### src/rtl/gray_step_seq.sv
`timescale 1ns/1ps
`default_nettype none
// ============================================================================
// gray_step_seq
// Reflected Gray-code step sequencer: free-running with a programmable dwell
// or single-stepped, up/down, synchronous load, wrap or halt at the end.
// Revision: 1.0
// ============================================================================
module gray_step_seq #(
    parameter int WIDTH = 3,
    parameter int DWELL = 10,
    parameter int WRAP  = 1
) (
    input  logic             clk,
    input  logic             rst,
    input  logic             en,
    input  logic             up,
    input  logic             step,
    input  logic             load,
    input  logic [WIDTH-1:0] load_bin,
    output logic [WIDTH-1:0] gray,
    output logic [WIDTH-1:0] bin,
    output logic [WIDTH-1:0] flip,
    output logic             tick,
    output logic             tc,
    output logic             done
);
    localparam int                 c_CNT_W    = (DWELL > 1) ? $clog2(DWELL) : 1;
    localparam logic [c_CNT_W-1:0] c_CNT_LAST = c_CNT_W'(DWELL - 1);

    typedef enum logic [1:0] {
        S_IDLE = 2'd0,
        S_RUN  = 2'd1,
        S_HALT = 2'd2
    } state_t;

    state_t             r_state;
    logic [c_CNT_W-1:0] r_cnt;
    logic               r_step_d;

    logic               w_halted;
    logic               w_step_edge;
    logic               w_dwell_end;
    logic               w_advance;
    logic               w_block;
    logic [WIDTH-1:0]   w_next_bin;
    logic [WIDTH-1:0]   w_next_gray;
    logic [WIDTH-1:0]   w_load_gray;

    assign w_halted    = (r_state == S_HALT);
    assign w_step_edge = step & ~r_step_d;
    assign w_dwell_end = (r_cnt == c_CNT_LAST);
    // Run mode paces advances by the dwell counter; idle mode by step edges.
    assign w_advance   = ~w_halted & (en ? w_dwell_end : w_step_edge);
    assign tc          = up ? (&bin) : ~(|bin);
    assign w_block     = (WRAP == 0) && tc;
    assign w_next_bin  = up ? (bin + WIDTH'(1)) : (bin - WIDTH'(1));
    assign w_next_gray = w_next_bin ^ (w_next_bin >> 1);
    assign w_load_gray = load_bin ^ (load_bin >> 1);

    always_ff @(posedge clk or posedge rst) begin
        if (rst) begin
            r_state  <= S_IDLE;
            r_cnt    <= '0;
            r_step_d <= 1'b0;
            gray     <= '0;
            bin      <= '0;
            flip     <= '0;
            tick     <= 1'b0;
            done     <= 1'b0;
        end else begin
            r_step_d <= step;
            tick     <= 1'b0;
            flip     <= '0;
            if (load) begin
                bin     <= load_bin;
                gray    <= w_load_gray;
                r_cnt   <= '0;
                done    <= 1'b0;
                r_state <= en ? S_RUN : S_IDLE;
            end else begin
                if (w_halted || !en || w_dwell_end) begin
                    r_cnt <= '0;
                end else begin
                    r_cnt <= r_cnt + c_CNT_W'(1);
                end
                if (w_advance && w_block) begin
                    // Attempted advance past the terminal code without wrap.
                    done    <= 1'b1;
                    r_state <= S_HALT;
                end else begin
                    if (w_advance) begin
                        bin  <= w_next_bin;
                        gray <= w_next_gray;
                        flip <= gray ^ w_next_gray;
                        tick <= 1'b1;
                    end
                    if (!w_halted) begin
                        r_state <= en ? S_RUN : S_IDLE;
                    end
                end
            end
        end
    end
endmodule
`default_nettype wire
### config.mk
export PLATFORM = ihp-sg13g2
export DESIGN_NAME = gray_step_seq
export DESIGN_NICKNAME = d
export VERILOG_FILES = /design/src/rtl/gray_step_seq.sv
export SDC_FILE = /design/constraint.sdc
export NUM_CORES = 1
export LEC_CHECK = 0
export ABC_AREA = 0
export BUFFER_PORTS_ARGS = -buffer_cell sg13g2_buf_4
export CORE_MARGIN = 20
export CORE_UTILIZATION = 36
export CTS_BUF_LIST = sg13g2_buf_4 sg13g2_buf_8 sg13g2_buf_16
export DETAILED_ROUTE_END_ITERATION = 10
export HOLD_SLACK_MARGIN = 0.08
export REMOVE_ABC_BUFFERS = 1
export SLEW_MARGIN = 20
export SYNTH_ARGS = -nofsm -noshare
export SYNTH_HDL_FRONTEND = slang
export SYNTH_SLANG_ARGS = --single-unit
### constraint.sdc
create_clock -name clk -period 2.07 [get_ports clk]
set_clock_uncertainty 0.1 [all_clocks]
set_input_delay 0.414 -clock clk [delete_from_list [all_inputs] [get_ports clk]]
set_output_delay 0.414 -clock clk [all_outputs]
set_load 0.01 [all_outputs]
After elaboration in Yosys (flattened, before gate mapping):

Cells that the tools add are included.

* add/sub/neg operators: 3
* eq/ne operators: 3
* mux-type cells: 17
* bitwise gates (word level): 8
* reduce and logical (&&, ||, !) cells: 6

Operator list (count)
* 3-bit 2-to-1 mux: 7
* 4-bit 2-to-1 mux: 2
* 1-bit 2-to-1 mux: 6
* 3-bit by 2-bit XOR with 3-bit output: 2
* 4-bit by 1-bit adder with 4-bit output, second input constant: 1
* 4-bit == test, second input constant: 1
* 2-bit 2-to-1 mux: 2
* 3-bit by 1-bit adder with 3-bit output, second input constant: 1
* 1-bit NOT: 3
* 3-bit AND reduction: 1
* 3-bit OR reduction: 1
* 3-bit by 1-bit subtractor with 3-bit output, second input constant: 1
* 3-bit XOR: 1
* 1-bit AND: 2
* 2-bit == test, second input constant: 1
* 1-bit logical OR: 2
* 2-bit inequality test, second input constant: 1
* 2-bit nonzero test: 1
* 1-bit logical NOT: 1

* bits in registers: 18
* input port bits: 9
* word-level logic and storage cells: 45

Longest topological paths before layout:

Gate-level depths: netlist of run 1.

* depth after elaboration: 6
* depth in mapped cells: 4

Worst setup path after synthesis of run 1:

Ideal clock, no wire load.

* path type: input to output
* start point: input port up
* end point: output port tc
* arrival: 0.685 ns
* slack: 0.871 ns
* cell stages on the path: 2
* path buffers: 0
* path through: or2_1 > o21ai_1

* longest elaborated chain between the ends: 1

Ends and longest elaborated chain
* start, declared: RTL line 17 `input logic up,`
* 1-bit 2-to-1 mux: RTL line 55 `assign tc = up ? (&bin) : ~(|bin);`
* end, declared: RTL line 25 `output logic tc,`

No other way between the ends.

Final worst setup path of run 1:

Ends and elaborated chain as after synthesis.

==> metrics.cfg, run 1 <==
[finish]
n_fill_cell=237
fin_cells=117
seqCellArea_um2=686
final_area_um2=1780
layout_commonest_cell=buf_4
nets=128
drive_gt1_share_pct=22.2
multi_input_area_um2=689
final_cell_mix=22 x buf_4, 14 x dfrbpq_1, 11 x nor2_1
antenna_cells=0
final_util_pct=46.5
syn_to_final_growth_pct=22.3

[power_and_ir_drop]
power_density_nw_per_um2=344
p_leak_uw=0.136
ir_drop_uv=1230

[synth]
synth_ff_type=dfrbpq_1
synth_comb_area_leader=simple AND/OR/NAND/NOR gates
yosysTopAreaCell=dfrbpq_1
yosys.area_share.simple_pct=26.2
synth_xor_area_share_pct=6.97
synth_compound_area_share_pct=14.1
yosysSeqAreaShare_pct=47.0
synth_mux_area_share_pct=0
yosysUniqueCellTypes=27
synth_area_um2=1460
netlist_instances=94
synth_area_per_cell_um2=15.5
ys_seq_elements=14
synth.area.top_cells=dfrbpq_1 47%, nor2_1 5.5%, a221oi_1 4.0%
synth_top_area_share_pct=47.0
ys_warn_count=1

[floorplanning]
die_h_um=104
pin_count=21
taps=0
rows=16
die_w_um=104
initial_core_util_pct=38.1
fp.dieArea_um2=10700
core_um2=3830

[setup_path]
cp_slowest_cell=or2_1
cp.required_ns=1.56
worst-path-stages=4
critPathKind=in2out
endpoint_kind=output port
rr_endpoint=gray[1]
crit_start=up
cp_common_cell=buf_4
critPathBufInv=2
reg2reg_setup_slack_ns=1.00
start_kind=primary input
worstReg2RegStart=r_cnt[0]
worstSetupEndpoint=tc
crit_family=buffers and inverters
worstPathCellList=buf_4 > or2_1 > o21ai_1 > buf_4
cp.arrival_ns=0.87
crit_fanout=7
cp_slowest_stage_delay_ns=0.15
reg2regPathDepth=4

[run]
maxCapViolations=0

[clocking]
cts-root-buf=buf_4
cts_setup_buffers=0
clock_latency_ns=0.17
clk_pin_slew_ns=0.05
holdBufCountCts=0
cts_tree=done
post_cts_resized=0
cts.path.max_buffers=2
cts-htree-levels=1
cts_inserted_buffers=3
clock_sinks=14

[timing]
setup_violations=0
slew_viol_final=0
fin_crit_sh_pct=66.7
fin_tns_setup_ns=0
maxSlewHeadroom_pct=91.0
rsz0062_at_grt=false
fmax_mhz=724
hold_viol=0
drv_fanout=0
tightestPinTransition_ns=0.225
period_needed_ns=1.38

[grt]
grt_antenna_before_repair=0
grt-ovfl-total=0
grtUsageTotal_pct=3.67
first_global_vias=726
grt_pass1_wl_um=4410
grt_max_degree=9

[place]
place_congestion=0.473
dp_hpwl_um=2220
placed_cell_area_um2=1740
dp.cells=114
port_buffers=19

[routing]
drc=0
routed_wl_um=2690
vias=711
wl_per_cell_um=23.0
dr.pass1.iters=4
drt-initial-drc-count=34
ant_nets=0
vias_per_cell=6.08

[min_path]
hp-class=in2reg

[outcome]
status=completed

-- cell type report --
type	count	area share, %
clock buffers	3	2.44
inverters	9	2.95
multi-input cells	67	38.7
flip-flops and latches	14	38.5
tie cells	1	0.407
repair buffers	23	17.1
-- cell families after synthesis --
| logic type | Yosys count |
|---|---|
| xor gates and xnor gates | 7 |
| AOI/OAI and AO/OA | 19 |
| buffers and inverters | 12 |
| other | 1 |
| DFF | 14 |
| and+or+nand+nor | 41 |
-- power breakdown --
part	internal (uW)	switching, uW	total, uW
logic	58.1	53.1	111
clock network	53.5	53.4	107
registers	383	11.6	395
-- registers in the layout (all words and copies together), names as in the netlist --
name,count
r_step_d,1
tick,1
flip,3
bin,2
gray,3
r_cnt,4
-- per-stage QoR --
step / setup slack, ns / power, uW / hold slack, ns
2_1_floorplan: 0.871 / 457 / 0.193
3_3_place_gp: 0.704 / 509 / 0.212
3_5_place_dp: 0.685 / 512 / 0.222
4_1_cts: 0.684 / 617 / 0.226
5_1_grt: 0.647 / 640 / 0.213
6_report: 0.688 / 613 / 0.230
-- routing by layer --
layer	track usage, %	share of wire [%]	wire length (um)
Metal3	5.57	43	1160
Metal2	9.67	56	1510
Metal5	0	0	0
Metal4	0	0.56	15
-- Yosys cell counts, drive strengths merged, types with 4 or more instances --
cell / n
xnor2: 4
nor2: 11
inv: 9
nand3: 4
a21oi: 5
nor3: 5
nand2: 5
o21ai: 6
dfrbpq: 14
a221oi: 4
nor4: 4
-- worst min-delay path by stage --
stage | start | depth (start not counted) | endpoint | slack, ns
floorplan | r_cnt[0] | 1 | r_cnt[0] | 0.19
global placement | r_cnt[0] | 1 | r_cnt[0] | 0.21
detailed placement | r_cnt[0] | 1 | r_cnt[0] | 0.22
CTS | step | 1 | r_step_d | 0.23
global route | step | 1 | r_step_d | 0.21
finish | step | 1 | r_step_d | 0.23
No activity file was read; power rests on OpenSTA's default activity.
==> run 2, diff against run 1 <==
==> constraint.sdc (replaced) <==
create_clock -name clk -period 1.38 [get_ports clk]
set_clock_uncertainty 0.1 [all_clocks]
set_input_delay 0.276 -clock clk [delete_from_list [all_inputs] [get_ports clk]]
set_output_delay 0.276 -clock clk [all_outputs]
set_load 0.01 [all_outputs]
==> run 2 against run 1 <==
- first-iteration DRC count stayed put
- clock power is 46% higher
- sequential share of layout area is 0.19 points lower
- worst setup slack worse by 0.52 ns
- sequential power is 51% higher
- routed wire length is 4.8% lower
- design area is 0.51% higher
- die area stayed put
- power is 49% higher
- critical path type is now reg2out
- largest cell class unchanged
- highest routed layer unchanged
==> metrics.cfg, run 2 (synthesized netlist as in run 1, its figures left out) <==
[setup_path]
worstReg2RegStart=r_cnt[0]
start_kind=flip-flop
cp.required_ns=1.00
rr_endpoint=gray[1]
crit_fanout=6
critPathKind=reg2out
cp.arrival_ns=0.83
reg2regPathDepth=4
reg2reg_setup_slack_ns=0.32
endpoint_kind=output port

[power_and_ir_drop]
ir_drop_uv=1320
netSwitchingPower_uw=171
power_density_nw_per_um2=510
switching_share_pct=18.7
seq_power_share_pct=65.3
comb_power_share_pct=17.6
p_leak_uw=0.137
p_int_uw=743
power.share.clock_pct=17.1

[routing]
vias=684
drt-initial-drc-count=34
wl_per_cell_um=21.7
vias_per_cell=5.80
drc=0
ant_nets=0
routed_wl_um=2560
dr.pass1.iters=4

[floorplanning]
die_h_um=104
pin_count=21
rows=16
fp.dieArea_um2=10700
die_w_um=104
initial_core_util_pct=38.1
core_um2=3830
taps=0

[min_path]
worstHoldPathCells=1
hp-class=in2reg
min_from=step
worst_hold_path.endpoint=r_step_d

[timing]
hold_viol=0
slew_viol_final=0
rsz0062_at_grt=false
period_needed_ns=1.21
tightestPinTransition_ns=0.205
fin_crit_sh_pct=87.7
fmax_mhz=826
drv_fanout=0
fin_tns_setup_ns=0
maxSlewHeadroom_pct=91.8
setup_violations=0

[clocking]
clk_pin_slew_ns=0.05
cts-root-buf=buf_4
clock_sinks=14
holdBufCountCts=0
clock_latency_ns=0.17
cts_setup_buffers=0
cts_tree=done
cts-htree-levels=1
cts.path.max_buffers=2
cts_inserted_buffers=3
post_cts_resized=0

[finish]
antenna_cells=0
layout_commonest_cell=buf_4
top_register=r_cnt
drive_gt1_share_pct=22.9
reg.largest.list=r_cnt (4), flip (3), gray (3)
largest_reg_flops=4
syn_to_final_growth_pct=22.9
nets=129
final_util_pct=46.8
final_cell_mix=22 x buf_4, 14 x dfrbpq_1, 11 x nor2_1

[grt]
first_global_vias=677
grt-ovfl-total=0
grt_max_degree=9
grt_antenna_before_repair=0
grt_pass1_wl_um=4160
grtUsageTotal_pct=3.48

[place]
port_buffers=19
dp_hpwl_um=2060
place_congestion=0.474

[outcome]
status=completed

[run]
maxCapViolations=0

## run 2: changes by cell type in the layout (fill, tap and decap cells not counted), sizes merged
cell  before  now
buf       26   27
## run 2: cell type report
type / instances / area [um2]
sequential: 14 / 686
tie: 1 / 7.26
clock buffer: 3 / 43.5
multi-input combinational: 67 / 689
inverter: 9 / 52.6
timing repair buffer: 24 / 314
fill: 231 / 2040
## run 2: metal layers
metal	up-vias	GRT usage (%)	part of all wire [%]	wire [um]
Metal1	386	-	-	-
Metal2	294	9.16	56	1450
Metal3	4	5.27	43	1110
Metal4	0	0	0.35	9
Metal5	-	0	0	0
## run 2: metrics by stage
stage / worst slack (ns) / std cells / hold slack [ns] / area (um2) / power, uW
after floorplan: 0.379 / 91 / 0.193 / 1440 / 685
after detailed placement: 0.233 / 115 / 0.218 / 1750 / 766
final: 0.170 / 118 / 0.0953 / 1790 / 914
after global routing: 0.100 / 118 / 0.0826 / 1790 / 953
after CTS: 0.163 / 118 / 0.0896 / 1790 / 922
after global placement: 0.263 / 115 / 0.216 / 1750 / 766
## run 2: worst max-delay path by stage
stage / slack [ns] / from / depth (start not counted) / endpoint
detailed placement: 0.23 / en / 5 / gray[1]
CTS: 0.16 / bin[1] / 4 / tc
finish: 0.17 / bin[1] / 4 / tc
floorplan: 0.38 / en / 4 / gray[1]
global placement: 0.26 / en / 5 / gray[1]
global route: 0.10 / bin[1] / 4 / tc
## run 2: critical path, stage by stage (launching register included)
cell	delay, ns
dfrbpq_1	0.22
buf_1	0.11
or2_1	0.11
o21ai_1	0.09
buf_4	0.12
## run 2: power groups by stage
| stage | Combinational (uW) | Clock, uW | Sequential [uW] |
|---|---|---|---|
| floorplan | 79.5 | 0 | 606 |
| global placement | 163 | 0 | 604 |
| detailed placement | 161 | 0 | 605 |
| CTS | 162 | 162 | 597 |
| global route | 176 | 177 | 600 |
| finish | 161 | 156 | 597 |
==> run 3, diff against run 2 <==
--- a/config.mk
+++ b/config.mk
@@ -7,11 +7,12 @@
 export LEC_CHECK = 0
 export ABC_AREA = 0
 export BUFFER_PORTS_ARGS = -buffer_cell sg13g2_buf_4
+export CAP_MARGIN = 25
 export CORE_MARGIN = 20
 export CORE_UTILIZATION = 36
 export CTS_BUF_LIST = sg13g2_buf_4 sg13g2_buf_8 sg13g2_buf_16
 export DETAILED_ROUTE_END_ITERATION = 10
-export HOLD_SLACK_MARGIN = 0.08
+export HOLD_SLACK_MARGIN = 0.12
 export REMOVE_ABC_BUFFERS = 1
 export SLEW_MARGIN = 20
 export SYNTH_ARGS = -nofsm -noshare
==> run 3 against run 2 <==
- worst setup slack got worse by 0.022 ns
- power increased by 0.19%
- sequential cell count unchanged
- fmax decreased by 1.8%
- register-to-register slack about the same
- combinational power about the same
- hold slack improved by 0.098 ns
- die area unchanged
- core utilization increased by 0.43 points
- critical path type is now in2reg
- sequential power about the same
- clock power about the same
==> metrics.cfg, run 3 (synthesized netlist as in run 1, its figures left out) <==
[setup_path]
reg2regPathDepth=4
cp_slowest_cell=dlygate4sd3_1
worstReg2RegStart=r_cnt[0]
crit_fanout=4
worstPathCellList=dlygate4sd3_1 > buf_4 > nand3_1 > buf_1 > a21oi_1 > nor4_1
cp.required_ns=1.30
cp_slowest_stage_delay_ns=0.36
start_kind=primary input
endpoint_kind=flip-flop
rr_endpoint=gray[1]
reg2reg_setup_slack_ns=0.32
cp.arrival_ns=1.15
critPathKind=in2reg
crit_start=step

[timing]
fin_tns_setup_ns=0
maxSlewHeadroom_pct=91.8
hold_viol=0
setup_violations=0
rsz0062_at_grt=false
fmax_mhz=812
setup_slack_ns=0.148
fin_crit_sh_pct=89.3
period_needed_ns=1.23
drv_fanout=0
slew_viol_final=0
tightestPinTransition_ns=0.205

[outcome]
status=completed

[power_and_ir_drop]
p_leak_uw=0.136
power_density_nw_per_um2=506
ir_drop_uv=1320

[clocking]
cts_inserted_buffers=3
cts_tree=done
clock_latency_ns=0.17
cts-htree-levels=1
cts_setup_buffers=0
cts.path.max_buffers=2
clock_sinks=14
clk_pin_slew_ns=0.05
cts-root-buf=buf_4

[grt]
grt_max_degree=9
grt-busiest-layer=Metal2
grt_pass1_wl_um=4180
use_metal4_pct=0
grt_antenna_before_repair=0
globalRoutemetal2Util_pct=9.16
gr-usage-metal3_pct=5.30
grtUsageTotal_pct=3.49
first_global_vias=683
grt-ovfl-total=0

[place]
port_buffers=19
post-place-ws_ns=0.233
dp_hpwl_um=2060
place_congestion=0.474

[finish]
reg.largest.list=r_cnt (4), flip (3), gray (3)
layout_commonest_cell=buf_4
drive_gt1_share_pct=22.7
top_register=r_cnt
nets=130
syn_to_final_growth_pct=24.0
antenna_cells=0
largest_reg_flops=4
final_cell_mix=22 x buf_4, 14 x dfrbpq_1, 11 x nor2_1
final_util_pct=47.2

[floorplanning]
core_um2=3830
fp.dieArea_um2=10700
die_h_um=104
taps=0
pin_count=21
die_w_um=104
rows=16
initial_core_util_pct=38.1

[routing]
drt-initial-drc-count=27
vias_per_cell=5.79
ant_nets=0
dr.pass1.iters=4
vias=689
routed_wl_um=2560
wl_per_cell_um=21.5
drc=0

[run]
maxCapViolations=0

[min_path]
min_from=load_bin[0]
worstHoldPathCells=3
hp-class=in2reg
worst_hold_path.endpoint=bin[0]

==> run 3: cell count changes in the layout (fill, tap and decap cells not counted), sizes merged <==
cell and delta:
dlygate4sd3 +1
==> run 3: worst max path at each step <==
stage | slack, ns | to | cells past startpoint
floorplan | 0.38 | gray[1] | 4
global placement | 0.26 | gray[1] | 5
detailed placement | 0.23 | gray[1] | 5
CTS | 0.16 | tc | 4
global route | 0.07 | gray[2] | 6
finish | 0.15 | gray[2] | 6
==> run 3: routing by layer <==
layer | vias to the layer above | wire length, um
Metal4 | 0 | 9
Metal1 | 387 | -
Metal2 | 298 | 1460
Metal3 | 4 | 1100
Metal5 | - | 0
==> run 3: cell type report <==
| cell class | count | area, um2 |
|---|---|---|
| multi-input cells | 67 | 689 |
| fillers | 230 | 2020 |
| flip-flops and latches | 14 | 686 |
| clock buffers | 3 | 43.5 |
| tie cells | 1 | 7.26 |
| repair buffers | 25 | 330 |
| inverters | 9 | 52.6 |
==> run 3: worst max-delay path, delay by kind of cell <==
kind	cells	cell delay, ns
AOI/OAI and AO/OA	1	0.09
buffers and inverters	3	0.56
and+or+nand+nor	2	0.23
==> run 3: where the power goes <==
group / total, uW / internal (uW) / switching [uW]
Sequential: 596 / 575 / 21.8
Combinational: 163 / 89.2 / 73.3
Clock: 156 / 80.1 / 76.1
Total: 915 / 744 / 171
==> run 3: repair_timing <==
item / CTS / global route
gates resized for setup: 0 / 0
hold buffers: 1 / 0
hold endpoints to repair: 1 / 0
==> run 3: through the flow <==
step / cell area (um2) / instances / total power [uW] / hold slack, ns
floorplan: 1440 / 91 / 685 / 0.193
global placement: 1750 / 115 / 766 / 0.216
detailed placement: 1750 / 115 / 766 / 0.218
CTS: 1810 / 119 / 923 / 0.188
global route: 1810 / 119 / 954 / 0.180
finish: 1810 / 119 / 915 / 0.193
